$ cat src/rtl/lane_serializer.sv
// lane_serializer: splits a PAR_DATA_BITS word into PAR_LANE_BITS beats, lane 0 first.
// Optional even parity output ob_par with `define LANE_SERIALIZER_PARITY_EN.
module lane_serializer #(
    parameter int PAR_DATA_BITS = 64,
    parameter int PAR_LANE_BITS = 16,
    localparam int N = PAR_DATA_BITS / PAR_LANE_BITS,
    localparam int IW = (N > 1) ? $clog2(N) : 1
) (
    input  logic                     ib_clk,
    input  logic                     ib_rst_n,
    input  logic                     ib_flush,
    input  logic                     ib_valid,
    output logic                     ob_ready,
    input  logic [PAR_DATA_BITS-1:0] ivG_data,
    output logic                     ob_valid,
    input  logic                     ib_ready,
    output logic [PAR_LANE_BITS-1:0] ovG_lane,
    output logic [IW-1:0]            ovG_idx,
    output logic                     ob_last
`ifdef LANE_SERIALIZER_PARITY_EN
    ,output logic                    ob_par
`endif
);

    if ((PAR_DATA_BITS % PAR_LANE_BITS) != 0 || N < 2) begin : g_bad_cfg
        $error("lane_serializer: PAR_DATA_BITS must be a multiple (>=2) of PAR_LANE_BITS");
    end

    typedef enum logic {S_IDLE, S_SEND} state_e;

    state_e                   state_q, state_d;
    logic [PAR_DATA_BITS-1:0] act_q, act_d, pend_q, pend_d;
    logic                     pend_full_q, pend_full_d;
    logic [IW-1:0]            idx_q, idx_d;
    logic [PAR_LANE_BITS-1:0] lane_q, lane_d;
    logic                     last_q, last_d;
    logic                     rdy_en_q;
    logic                     fire_in, beat, act_free;

    // ready is held off until the first edge after reset release
    assign ob_ready = rdy_en_q & ~pend_full_q & ~ib_flush;
    assign fire_in  = ib_valid & ob_ready;
    assign ob_valid = (state_q == S_SEND);
    assign beat     = ob_valid & ib_ready;
    assign act_free = ~ob_valid | (beat & (idx_q == IW'(N - 1)));
    assign ovG_lane = lane_q;
    assign ovG_idx  = idx_q;
    assign ob_last  = last_q;

    always_comb begin
        state_d     = state_q;
        act_d       = act_q;
        pend_d      = pend_q;
        pend_full_d = pend_full_q;
        idx_d       = idx_q;
        if (ib_flush) begin
            state_d     = S_IDLE;
            pend_full_d = 1'b0;
            idx_d       = '0;
        end else if (act_free) begin
            idx_d = '0;
            if (pend_full_q) begin
                act_d       = pend_q;
                pend_full_d = 1'b0;
                state_d     = S_SEND;
            end else if (fire_in) begin
                act_d   = ivG_data;
                state_d = S_SEND;
            end else begin
                state_d = S_IDLE;
            end
        end else begin
            if (beat) idx_d = idx_q + 1'b1;
            if (fire_in) begin
                pend_d      = ivG_data;
                pend_full_d = 1'b1;
            end
        end
        // beat outputs are registered from the next-state word and index
        lane_d = (state_d == S_SEND) ? act_d[idx_d*PAR_LANE_BITS +: PAR_LANE_BITS] : '0;
        last_d = (state_d == S_SEND) && (idx_d == IW'(N - 1));
    end

    always_ff @(posedge ib_clk or negedge ib_rst_n) begin
        if (!ib_rst_n) begin
            state_q     <= S_IDLE;
            act_q       <= '0;
            pend_q      <= '0;
            pend_full_q <= 1'b0;
            idx_q       <= '0;
            lane_q      <= '0;
            last_q      <= 1'b0;
            rdy_en_q    <= 1'b0;
        end else begin
            state_q     <= state_d;
            act_q       <= act_d;
            pend_q      <= pend_d;
            pend_full_q <= pend_full_d;
            idx_q       <= idx_d;
            lane_q      <= lane_d;
            last_q      <= last_d;
            rdy_en_q    <= 1'b1;
        end
    end

`ifdef LANE_SERIALIZER_PARITY_EN
    logic par_q;
    always_ff @(posedge ib_clk or negedge ib_rst_n) begin
        if (!ib_rst_n) par_q <= 1'b0;
        else           par_q <= ^lane_d;
    end
    assign ob_par = par_q;
`endif

endmodule

$ cat config.mk
export PLATFORM = ihp-sg13g2
export DESIGN_NAME = lane_serializer
export DESIGN_NICKNAME = d
export VERILOG_FILES = /design/src/rtl/lane_serializer.sv
export SDC_FILE = /design/constraint.sdc
export NUM_CORES = 1
export LEC_CHECK = 0
export ABC_AREA = 1
export CAP_MARGIN = 15
export CORE_ASPECT_RATIO = 0.7
export CORE_MARGIN = 22
export CORE_UTILIZATION = 50
export DETAILED_ROUTE_END_ITERATION = 16
export DONT_BUFFER_PORTS = 1
export PLACE_DENSITY = 0.68
export SLEW_MARGIN = 20
export SYNTH_ARGS = -nofsm -noshare
export SYNTH_HDL_FRONTEND = slang
export SYNTH_SLANG_ARGS = --single-unit
$ cat constraint.sdc
create_clock -name ib_clk -period 1.5 [get_ports ib_clk]
set_input_delay 0.075 -clock ib_clk [delete_from_list [all_inputs] [get_ports ib_clk]]
set_output_delay 0.075 -clock ib_clk [all_outputs]
set_load 0.005 [all_outputs]
==> metrics.yaml, run 1 <==
status:
  run_status: "complete, but fails checks"
  violations: "hold timing, fanout limit"
synthesis:
  postSynthRegisterBits: 150
  synth-seq-area-share: 0.538
  yosysTopAreaCellShare: 0.538
  yosys.area.top_type: "dfrbpq_1"
  yosysWarnings: 1
  synth_cells: 889
  syn_nets: 958
  postSynth.topFlopCell: "dfrbpq_1"
  post_synth.cell_area_avg_um2: 15.4
  yosys-top-cells-area: "dfrbpq_1 54%, nand2_1 9.6%, nor2_1 6.0%, nand2b_1 5.5%, o21ai_1 4.3%"
  syn_area_um2: 13600
  post_synth_most_frequent_cells: "180 x nand2_1, 150 x dfrbpq_1, 113 x nor2_1, 85 x inv_1, 82 x nand2b_1"
  yosysMostFrequentCell: "nand2_1"
  synthDistinctLibCells: 21
timing:
  period_share: 0.916
  clock.fmax_mhz: 728
  drv_fanout: 2
  timing.final.crit_period_ns: 1.37
  final_hold_viol_count: 123
  slew_headroom: 0.703
  setup_viol_count_final: 0
  timing.hold.ws_ns: -0.159
  final.setup.tns_ns: 0
  finalClockSkew_ns: 0.00527
  rsz0062_at_grt: "no"
  max_slew.worst_pin.slew_ns: 0.745
  final-max-slew-violation-count: 0
  setup_ws_ns: 0.126
finish:
  antennaDiodeCount: 0
  post-route-util: 0.618
  fillers: 1391
  layout.nets: 1117
  syn2layout_area_growth_pct: 21.5
  final_layout_size_suffix_gt1_frac: 0.0881
clocking:
  clock_sink_count: 150
  clock_path_buffers: 3
  cts_buffer_count: 49
  h_tree_levels: 5
  clock_network_latency_to_the_later_pin_of_the_worst_skew_pair_ns: 0.36
  clock_transition_at_the_registers_of_the_reported_paths_ns: 0.03
  root_buffer: "buf_8"
  clock_tree_from_tritoncts: "done"
routing:
  drt-total-wl_um: 27200
  detailroute.wirelength.metal4_um: 824
  drt_pass1_iterations: 5
  vias_per_cell: 5.73
  drc_errors: 0
  wirelength_metal2_um: 13800
  post_drt_wl_per_cell_um: 25.8
  antenna_left: 0
  dr.first_iter.drc_count: 351
  metal3_wirelength_um: 12600
  via_total_after_detailed_routing: 6052
grt:
  antenna_found_initial: 0
  grt_first_pass_wirelength_um: 43100
  grt_max_degree: 151
  grt.overflow.total: 0
  grtUsageTotal: 0.0837
  first_global_vias: 6457
floorplanning:
  ios: 90
  chipWidth_um: 241
  placement_rows: 36
  effective_utilization_at_floorplan: 0.508
  placeableCoreArea_um2: 26800
  design.die.area_um2: 44000
  die_height_um: 182
  floorplan.tapcells: 0
placed_design:
  portBuffers: 0
  dp_slack_ns: 0.0323
  routability_driven_placement_congestion_ratio: 0.508
  hpwl_um: 19000
critical_path:
  timing_worst_setup_path_type: "reg2reg"
  cp-start-kind: "flip-flop"
  end_kind: "flip-flop"
  critical_path.max_fanout: 7
  arrival_ns: 1.61
  reg2reg_from: "ovG_idx[0]"
  critical_path_required_ns: 1.74
  setup.worst_path.start: "ovG_idx[0]"
min_path:
  hp-class: "in2async"
pwr:
  power.static_leakage_uw: 0.760
  max-vdd-ir-drop_v: 0.0192
  p_per_area_nw_per_um2: 836
flow_run:
  cap_viol_max_count: 0
power breakdown:
| part | total, uW | switching (uW) | internal (uW) |
|---|---|---|---|
| registers | 7500 | 317 | 7180 |
| logic | 1770 | 812 | 954 |
| clock network | 4600 | 1420 | 3180 |
| total | 13900 | 2550 | 11300 |
cells in the final DEF, fill, tap and decap left out, drive strengths merged:
cell type | Yosys | final
dfrbpq | 150 | 150
nor2b | 2 | 2
nand3 | 33 | 33
tiehi | 1 | 1
nand4 | 32 | 32
mux2 | 32 | 32
nor3 | 1 | 1
inv | 86 | 96
and2 | 33 | 33
buf | 56 | 141
nor2 | 115 | 115
nand2 | 184 | 184
a21oi | 17 | 17
nand2b | 82 | 82
o21ai | 65 | 65
dlygate4sd3 | 0 | 72
critical path, stage by stage (launching register included):
cell	delay (ns)
dfrbpq_1	0.18
nand2_1	0.06
nand2_1	0.05
nand2_1	0.07
nor2b_1	0.11
buf_4	0.15
buf_2	0.10
buf_1	0.16
o21ai_1	0.08
nand2_1	0.08
nor2_1	0.05
nor2_1	0.09
a21oi_1	0.07
layout make-up:
type                    instances  area, um^2  area share
tie cells                       1        7.26    0.000438
clock inverters                10        54.4     0.00328
repair buffers                164        1950       0.117
inverters                      86         472      0.0285
multi-input cells             596        5250       0.317
clock buffers                  49        1500      0.0907
flip-flops and latches        150        7350       0.443
metrics by stage:
| stage | total power (uW) | std cells | instance area [um^2] |
|---|---|---|---|
| finish | 13900 | 1056 | 16600 |
| global route | 14400 | 1056 | 16600 |
| CTS | 13900 | 1052 | 16500 |
| detailed placement | 9130 | 922 | 13700 |
| global placement | 9070 | 922 | 13700 |
| floorplan | 8750 | 889 | 13600 |
cell families after synthesis:
kind of cell	share of synthesized area
buffers and inverters	0.0775
AO/OA/AOI/OAI	0.0545
other	0.000532
multiplexers	0.0425
AND/OR/NAND/NOR	0.286
flip-flops	0.538
repair_timing:
| action | in CTS | in global routing |
|---|---|---|
| endpoints found under the hold margin | 203 | 27 |
| resized for setup | 0 | 27 |
| setup buffers | 0 | 2 |
| hold buffers | 71 | 1 |
| setup endpoints to repair | 0 | 16 |
path summary, 6_finish.rpt:
path	to	slack (ns)	cells past startpoint
max	ovG_lane[12]	0.13	12
min	pend_q[48]	-0.16	0
max reg2reg	ovG_lane[12]	0.13	12
min reg2reg	pend_q[0]	0.29	2
max in group asynchronous	ovG_lane[4]	0.60	1
min in group ib_clk	act_q[23]	0.01	4
flip-flops by register name, indices dropped and copies added, names as in the netlist:
name	count
ovG_idx	2
ob_valid	1
act_q	64
pend_full_q	1
pend_q	64
ob_last	1
rdy_en_q	1
ovG_lane	16
layer usage:
layer,GRT usage,vias to the layer above,part of all wire
Metal1,-,3226,-
Metal2,0.196,2734,0.51
Metal3,0.141,90,0.46
Metal4,0.00407,2,0.030
Metal5,0,-,0.0011
Power figures use the tool's default switching activity.
==> inputs of run 2 (changes only) <==
ABC_AREA = 0   (was 1)
==> run 2 against run 1 <==
  * The flow finishes with violations (fanout limit)
  * Sequential power shrank 9.1%
  * Global-route usage increased by 0.38 points
  * Clock power about the same
  * Area after synthesis shrank 2.6%
  * Critical endpoint is now ovG_lane[9]
  * Largest cell class unchanged
  * Largest power group unchanged
==> metrics.yaml, run 2 <==
pwr:
  switching_power_uw: 2130  # -16%
  p_per_area_nw_per_um2: 784  # -6.2%
  power.share.sequential: 0.541  # about the same
  power.internal_uw: 10500  # -7.4%
  power.static_leakage_uw: 0.742  # -2.4%
  netSwitchingFraction: 0.169  # -0.0148
  pwr-share-clk: 0.364  # +0.032
  power.total_uw: 12600  # -9.1%
  max-vdd-ir-drop_v: 0.0257  # +34%
  pwr-share-comb: 0.095  # -0.032
floorplanning:
  die_height_um: 180  # -0.99%
  chipWidth_um: 239  # -1.1%
  floorplan.tapcells: 0  # unchanged
  design.die.area_um2: 43100  # -2.0%
  effective_utilization_at_floorplan: 0.517  # +0.00852
  ios: 90  # unchanged
  placement_rows: 35  # -2.8%
  placeableCoreArea_um2: 25700  # -4.2%
synthesis:
  yosys-top-cells-area: "dfrbpq_1 55%, mux2_1 8.7%, and2_1 4.5%, nand3_1 4.4%, nor3_1 4.4%"
  syn_area_um2: 13300  # -2.6%
  syn_nets: 766  # -20%
  postSynthRegisterBits: 150  # unchanged
  post_synth.cell_area_avg_um2: 19.1  # +24%
  yosysTopAreaCellShare: 0.553  # +0.0143
  yosysWarnings: 1  # unchanged
  synth_cells: 697  # -22%
  yosysMostFrequentCell: "dfrbpq_1"
  postSynth.topFlopCell: "dfrbpq_1"
  yosys.area.top_type: "dfrbpq_1"
  synth-seq-area-share: 0.553  # +0.0143
  synthDistinctLibCells: 26  # +24%
  post_synth_most_frequent_cells: "150 x dfrbpq_1, 68 x nor2_1, 66 x and2_1, 65 x nand3_1"
grt:
  grt_first_pass_wirelength_um: 43600  # +1.1%
  grt_max_degree: 151  # unchanged
  antenna_found_initial: 0  # unchanged
  grt.overflow.total: 0  # unchanged
  grtUsageTotal: 0.0875  # +0.00382
  first_global_vias: 5977  # -7.4%
critical_path:
  timing.critical_path.cells: "buf_2 -> buf_1 -> buf_1 -> nor3_1 -> o21ai_1 -> nand3_1 -> nand4_1"
  end_kind: "flip-flop"
  worst_path_max_delay_cell: "dfrbpq_1"
  cp.buffers_inverters: 3  # unchanged
  setup.worst_path.start: "pend_full_q"
  arrival_ns: 1.63  # +0.02 ns
  critical_path_required_ns: 1.74  # about the same
  timing_worst_setup_path_type: "reg2reg"
  worst_path_largest_cell_delay_ns: 0.23  # +0.05 ns
  cp-start-kind: "flip-flop"
  worst_path_dominant_cell_family: "buffers and inverters"
  critical_path.max_fanout: 8  # +1
  reg2reg_from: "pend_full_q"
  critPathMostFrequentCell: "buf_1"
min_path:
  hp-class: "in2reg"
  hold_path.startpoint: "ivG_data[0]"
clocking:
  clock_tree_from_tritoncts: "done"
  clock_network_latency_to_the_later_pin_of_the_worst_skew_pair_ns: 0.37  # about the same
  clock_path_buffers: 3  # unchanged
  clock_transition_at_the_registers_of_the_reported_paths_ns: 0.03  # about the same
  cts_buffer_count: 49  # unchanged
  h_tree_levels: 5  # unchanged
  root_buffer: "buf_8"
  clock_sink_count: 150  # unchanged
routing:
  drc_errors: 0  # unchanged
  drt_pass1_iterations: 4  # -1
  dr.first_iter.drc_count: 231  # -34%
  antenna_left: 0  # unchanged
  via_total_after_detailed_routing: 5756  # -4.9%
  vias_per_cell: 6.63  # +16%
  drt-total-wl_um: 29000  # +6.6%
  post_drt_wl_per_cell_um: 33.5  # +30%
timing:
  clock.fmax_mhz: 719  # -1.2%
  max_slew.worst_pin.slew_ns: 0.879  # +0.135 ns
  final_hold_viol_count: 0  # -100%
  slew_headroom: 0.649  # -0.0537
  final.setup.tns_ns: 0  # unchanged
  final-max-slew-violation-count: 0  # unchanged
  drv_fanout: 6  # +4
  setup_viol_count_final: 0  # unchanged
  timing.final.crit_period_ns: 1.39  # +0.0174 ns
  period_share: 0.927  # +0.0116
  finalClockSkew_ns: 0.00550  # +0.000226 ns
placed_design:
  portBuffers: 0  # unchanged
  routability_driven_placement_congestion_ratio: 0.521  # +2.5%
  hpwl_um: 19800  # +3.9%
finish:
  layout.nets: 929  # -17%
  syn2layout_area_growth_pct: 20.9
  layout_commonest_cell: "dfrbpq_1"
  flip_flop_and_latch_area_um2: 7350  # unchanged
  final_cell_mix: "150 x dfrbpq_1, 73 x dlygate4sd3_1, 68 x nor2_1"
  fillers: 1237  # -11%
  final_layout_size_suffix_gt1_frac: 0.152  # +0.0640
  antennaDiodeCount: 0  # unchanged
  multi_input_combinational_cell_area_um2: 5080  # -3.1%
status:
  violations: "fanout limit"
  run_status: "complete, but fails checks"
flow_run:
  cap_viol_max_count: 0  # unchanged
-- run 2: cell types whose count changed after synthesis, moves of 32 or more --
cell      before  now
nand2_1      180    5
nor2_1       113   68
nor3_1         1   64
nand3_1       33   65
mux2_1        32   64
or2_2          0   52
and2_1        33   66
inv_1         85    2
nand2b_1      82    3
-- run 2: tightest hold or removal path, stage by stage --
cell	delay, ns
nor3_1	0.03
o21ai_1	0.13
and2_1	0.09
-- run 2: area by class of cell --
class                           count  share of cell area
Sequential cell                   150               0.457
Clock buffer                       49              0.0936
Timing Repair Buffer              164               0.129
Multi-Input combinational cell    492               0.316
Inverter                            2            0.000677
Clock inverter                     10             0.00339
Tie cell                            1            0.000451
-- run 2: path summary, 6_finish.rpt --
check | endpoint | slack, ns | depth (start not counted)
max | ovG_lane[9] | 0.11 | 7
min | act_q[0] | 0.01 | 3
max reg2reg | ovG_lane[9] | 0.11 | 7
min reg2reg | pend_q[8] | 0.32 | 1
max in group asynchronous | ovG_lane[13] | 0.49 | 1
min in group asynchronous | act_q[22] | 0.40 | 2
-- run 2: logic make-up (layout without fill, tap and decap cells) --
| family | Yosys count | after routing | synth area share |
|---|---|---|---|
| AOI/OAI and AO/OA | 69 | 69 | 0.0483 |
| xor gates and xnor gates | 2 | 2 | 0.00218 |
| buffers and inverters | 54 | 225 | 0.0643 |
| DFF | 150 | 150 | 0.553 |
| muxes | 64 | 64 | 0.0873 |
| other | 1 | 1 | 0.000546 |
| and+or+nand+nor | 357 | 357 | 0.245 |
-- run 2: repair_timing --
action,in CTS,in global routing
setup buffers,4,1
hold buffers,69,6
pin swaps,1,1
endpoints found under the setup margin,3,25
cloned,0,0
gates resized for setup,0,6
hold endpoints to repair,135,26
-- run 2: stage by stage --
stage                     instances  area, um^2   util  hold WS [ns]  setup slack [ns]
after floorplan                 697       13300      -         0.172             0.352
after global placement          729       13200  0.512         0.193          -0.00710
after detailed placement        729       13200  0.512         0.191           -0.0454
after CTS                       861       15900  0.618        -0.121            0.0274
after global routing            868       16100  0.625       0.00882           -0.0188
final                           868       16100  0.625        0.0104             0.109
-- run 2: power by group through the flow --
stage / Clock [uW] / Combinational, uW / Sequential (uW)
5_1_grt: 4770 / 1300 / 6880
6_report: 4580 / 1200 / 6820
3_5_place_dp: 0 / 989 / 6850
4_1_cts: 4590 / 1120 / 6820
3_3_place_gp: 0 / 951 / 6840
2_1_floorplan: 0 / 867 / 6750
-- run 2: metal layers --
metal / track usage / vias up / wire length [um]
Metal5: 0 / - / 5
Metal4: 0.00312 / 2 / 1100
Metal3: 0.138 / 164 / 12800
Metal2: 0.218 / 2745 / 15100
Metal1: - / 2845 / -
==> inputs of run 3 (changes only) <==
SKIP_LAST_GASP = 1   (was unset)
clock period = 1.8 ns   (was 1.5 ns; I/O delays follow)
==> run 3 against run 2 <==
  * The flow still finishes with violations (fanout limit)
  * Utilization decreased by 0.90 points
  * Non-clock buffer count fell by 19
  * First-iteration DRC count up 29%
  * Clock skew about the same
  * Routed wire length rose by 0.58%
  * Cell count decreased by 2.2%
  * Clock power is 16% lower
  * Worst setup slack gained 0.028 ns
  * Global-route usage is 0.14 points higher
  * Critical path type unchanged
  * Largest cell class unchanged
==> metrics.yaml, run 3 (same netlist as run 2, synthesis figures left out) <==
floorplanning:
  ios: 90  # unchanged
  floorplan.tapcells: 0  # unchanged
  effective_utilization_at_floorplan: 0.517  # unchanged
  design.die.area_um2: 43100  # unchanged
  placement_rows: 35  # unchanged
  chipWidth_um: 239  # unchanged
  die_height_um: 180  # unchanged
  placeableCoreArea_um2: 25700  # unchanged
min_path:
  hp-class: "in2reg"
  min_delay_worst_endpoint: "act_q[18]"
  hold_path.startpoint: "ivG_data[18]"
  hold_path_depth: 3  # unchanged
critical_path:
  r2r-end: "ovG_lane[13]"
  end_kind: "flip-flop"
  timing_worst_setup_path_type: "reg2reg"
  critical_path_required_ns: 2.03  # +0.29 ns
  timing.critical_path.cells: "nor2b_2 -> nand2_1 -> a221oi_1 -> buf_1 -> nand3_1 -> nand4_1"
  worst_path_max_delay_cell: "a221oi_1"
  worst_path_largest_cell_delay_ns: 0.43  # +0.20 ns
  arrival_ns: 1.90  # +0.27 ns
  critical_path.max_fanout: 6  # -2
  r2r.worst_path.cells: 6  # -1
  reg2reg_setup_slack_ns: 0.14  # +0.03 ns
  cp-start-kind: "flip-flop"
  reg2reg_from: "ob_valid"
clocking:
  cts.repair_timing.setup_buffer_count: 0  # -4
  cts_buffer_count: 49  # unchanged
  clock_path_buffers: 3  # unchanged
  clock_transition_at_the_registers_of_the_reported_paths_ns: 0.03  # about the same
  clock_tree_from_tritoncts: "done"
  root_buffer: "buf_8"
  h_tree_levels: 5  # unchanged
  clock_sink_count: 150  # unchanged
  clock_network_latency_to_the_later_pin_of_the_worst_skew_pair_ns: 0.36  # about the same
finish:
  layout_commonest_cell: "dfrbpq_1"
  final_cell_mix: "150 x dfrbpq_1, 70 x dlygate4sd3_1, 68 x nor2_1"
  post_layout_nonfiller_instances: 849  # -2.2%
  layout.nets: 910  # -2.0%
  syn2layout_area_growth_pct: 19.2
  final_layout_size_suffix_gt1_frac: 0.139  # -0.0131
  fillers: 1278  # +3.3%
  antennaDiodeCount: 0  # unchanged
placed_design:
  portBuffers: 0  # unchanged
  hpwl_um: 19800  # about the same
  placedCellCount: 717  # -1.6%
  routability_driven_placement_congestion_ratio: 0.518  # -0.58%
timing:
  rsz0062_at_grt: "no"
  timing.final.crit_period_ns: 1.66  # +0.272 ns
  clock.fmax_mhz: 601  # -16%
  drv_fanout: 5  # -1
  max_slew.worst_pin.slew_ns: 0.610  # -0.269 ns
  final.setup.tns_ns: 0  # unchanged
  setup_viol_count_final: 0  # unchanged
  period_share: 0.924  # -0.00362
  final-max-slew-violation-count: 0  # unchanged
  finalClockSkew_ns: 0.00558  # +0.0000814 ns
  slew_headroom: 0.757  # +0.107
  final_hold_viol_count: 0  # unchanged
routing:
  via_total_after_detailed_routing: 5637  # -2.1%
  antenna_left: 0  # unchanged
  vias_per_cell: 6.64  # +0.12%
  post_drt_wl_per_cell_um: 34.4  # +2.8%
  drc_errors: 0  # unchanged
  drt_pass1_iterations: 5  # +1
  dr.first_iter.drc_count: 299  # +29%
  drt-total-wl_um: 29200  # +0.58%
pwr:
  power.static_leakage_uw: 0.746  # +0.63%
  p_per_area_nw_per_um2: 664  # -15%
  max-vdd-ir-drop_v: 0.00820  # -68%
grt:
  grtUsageTotal: 0.0889  # +0.00137
  grt_max_degree: 151  # unchanged
  antenna_found_initial: 0  # unchanged
  grt.overflow.total: 0  # unchanged
  first_global_vias: 5945  # -0.54%
  grt_first_pass_wirelength_um: 44200  # +1.4%
status:
  run_status: "complete, but fails checks"
  violations: "fanout limit"
flow_run:
  cap_viol_max_count: 0  # unchanged
-- run 3: cell types whose count changed in the layout (fill, tap and decap cells not counted) --
cell,previous run,this run
buf_16,18,19
dlygate4sd3_1,73,70
a21oi_1,2,1
buf_1,64,63
a21oi_2,1,2
buf_4,4,0
buf_2,16,8
buf_8,38,34
-- run 3: repair_timing --
action / in CTS / in global routing
hold endpoints to repair: 169 / 22
resized for setup: 0 / 1
hold buffers: 68 / 5
setup endpoints to repair: 0 / 4
-- run 3: power by group --
part           internal, uW  switching, uW
logic                   602            390
clock network          2650           1200
registers              5460            215
total                  8710           1800
-- run 3: how the worst max path moves through the flow --
stage	start	end	slack [ns]
6_report	ob_valid	ovG_lane[13]	0.14
5_1_grt	ob_valid	ovG_lane[13]	0.006
4_1_cts	ovG_idx[1]	ovG_lane[15]	0.15
3_5_place_dp	ovG_idx[1]	ovG_lane[15]	0.14
3_3_place_gp	pend_full_q	ovG_lane[11]	0.21
2_1_floorplan	ovG_idx[1]	ovG_lane[15]	0.65
-- run 3: critical path: cells and delay by family (launching register included) --
| kind | cells | cell delay [ns] |
|---|---|---|
| buffers and inverters | 1 | 0.27 |
| and+or+nand+nor | 4 | 0.57 |
| DFF | 1 | 0.26 |
| AOI/OAI and AO/OA | 1 | 0.43 |
-- run 3: final cells by class --
type                            count  area (um^2)  area share
Sequential cell                   150         7350       0.464
Multi-Input combinational cell    492         5090       0.321
Timing Repair Buffer              145         1830       0.116
Clock buffer                       49         1500      0.0949
Inverter                            2         10.9    0.000687
Clock inverter                     10         54.4     0.00343
Tie cell                            1         7.26    0.000458
-- run 3: metal layers --
layer   wire length, um  GRT usage  share of wire
Metal4              729    0.00141          0.025
Metal2            15300      0.223           0.52
Metal3            13200      0.140           0.45
Metal5                0          0              0
-- run 3: per-stage QoR --
| stage | total power (uW) | hold slack (ns) | utilization | worst slack, ns | instance area (um^2) |
|---|---|---|---|---|---|
| after floorplan | 6350 | 0.187 | - | 0.652 | 13300 |
| after global placement | 6480 | 0.221 | 0.506 | 0.214 | 13000 |
| after detailed placement | 6520 | 0.221 | 0.506 | 0.144 | 13000 |
| after CTS | 10500 | -0.0955 | 0.609 | 0.152 | 15700 |
| after global routing | 10800 | 0.0128 | 0.616 | 0.00573 | 15800 |
| final | 10500 | 0.0162 | 0.616 | 0.137 | 15800 |
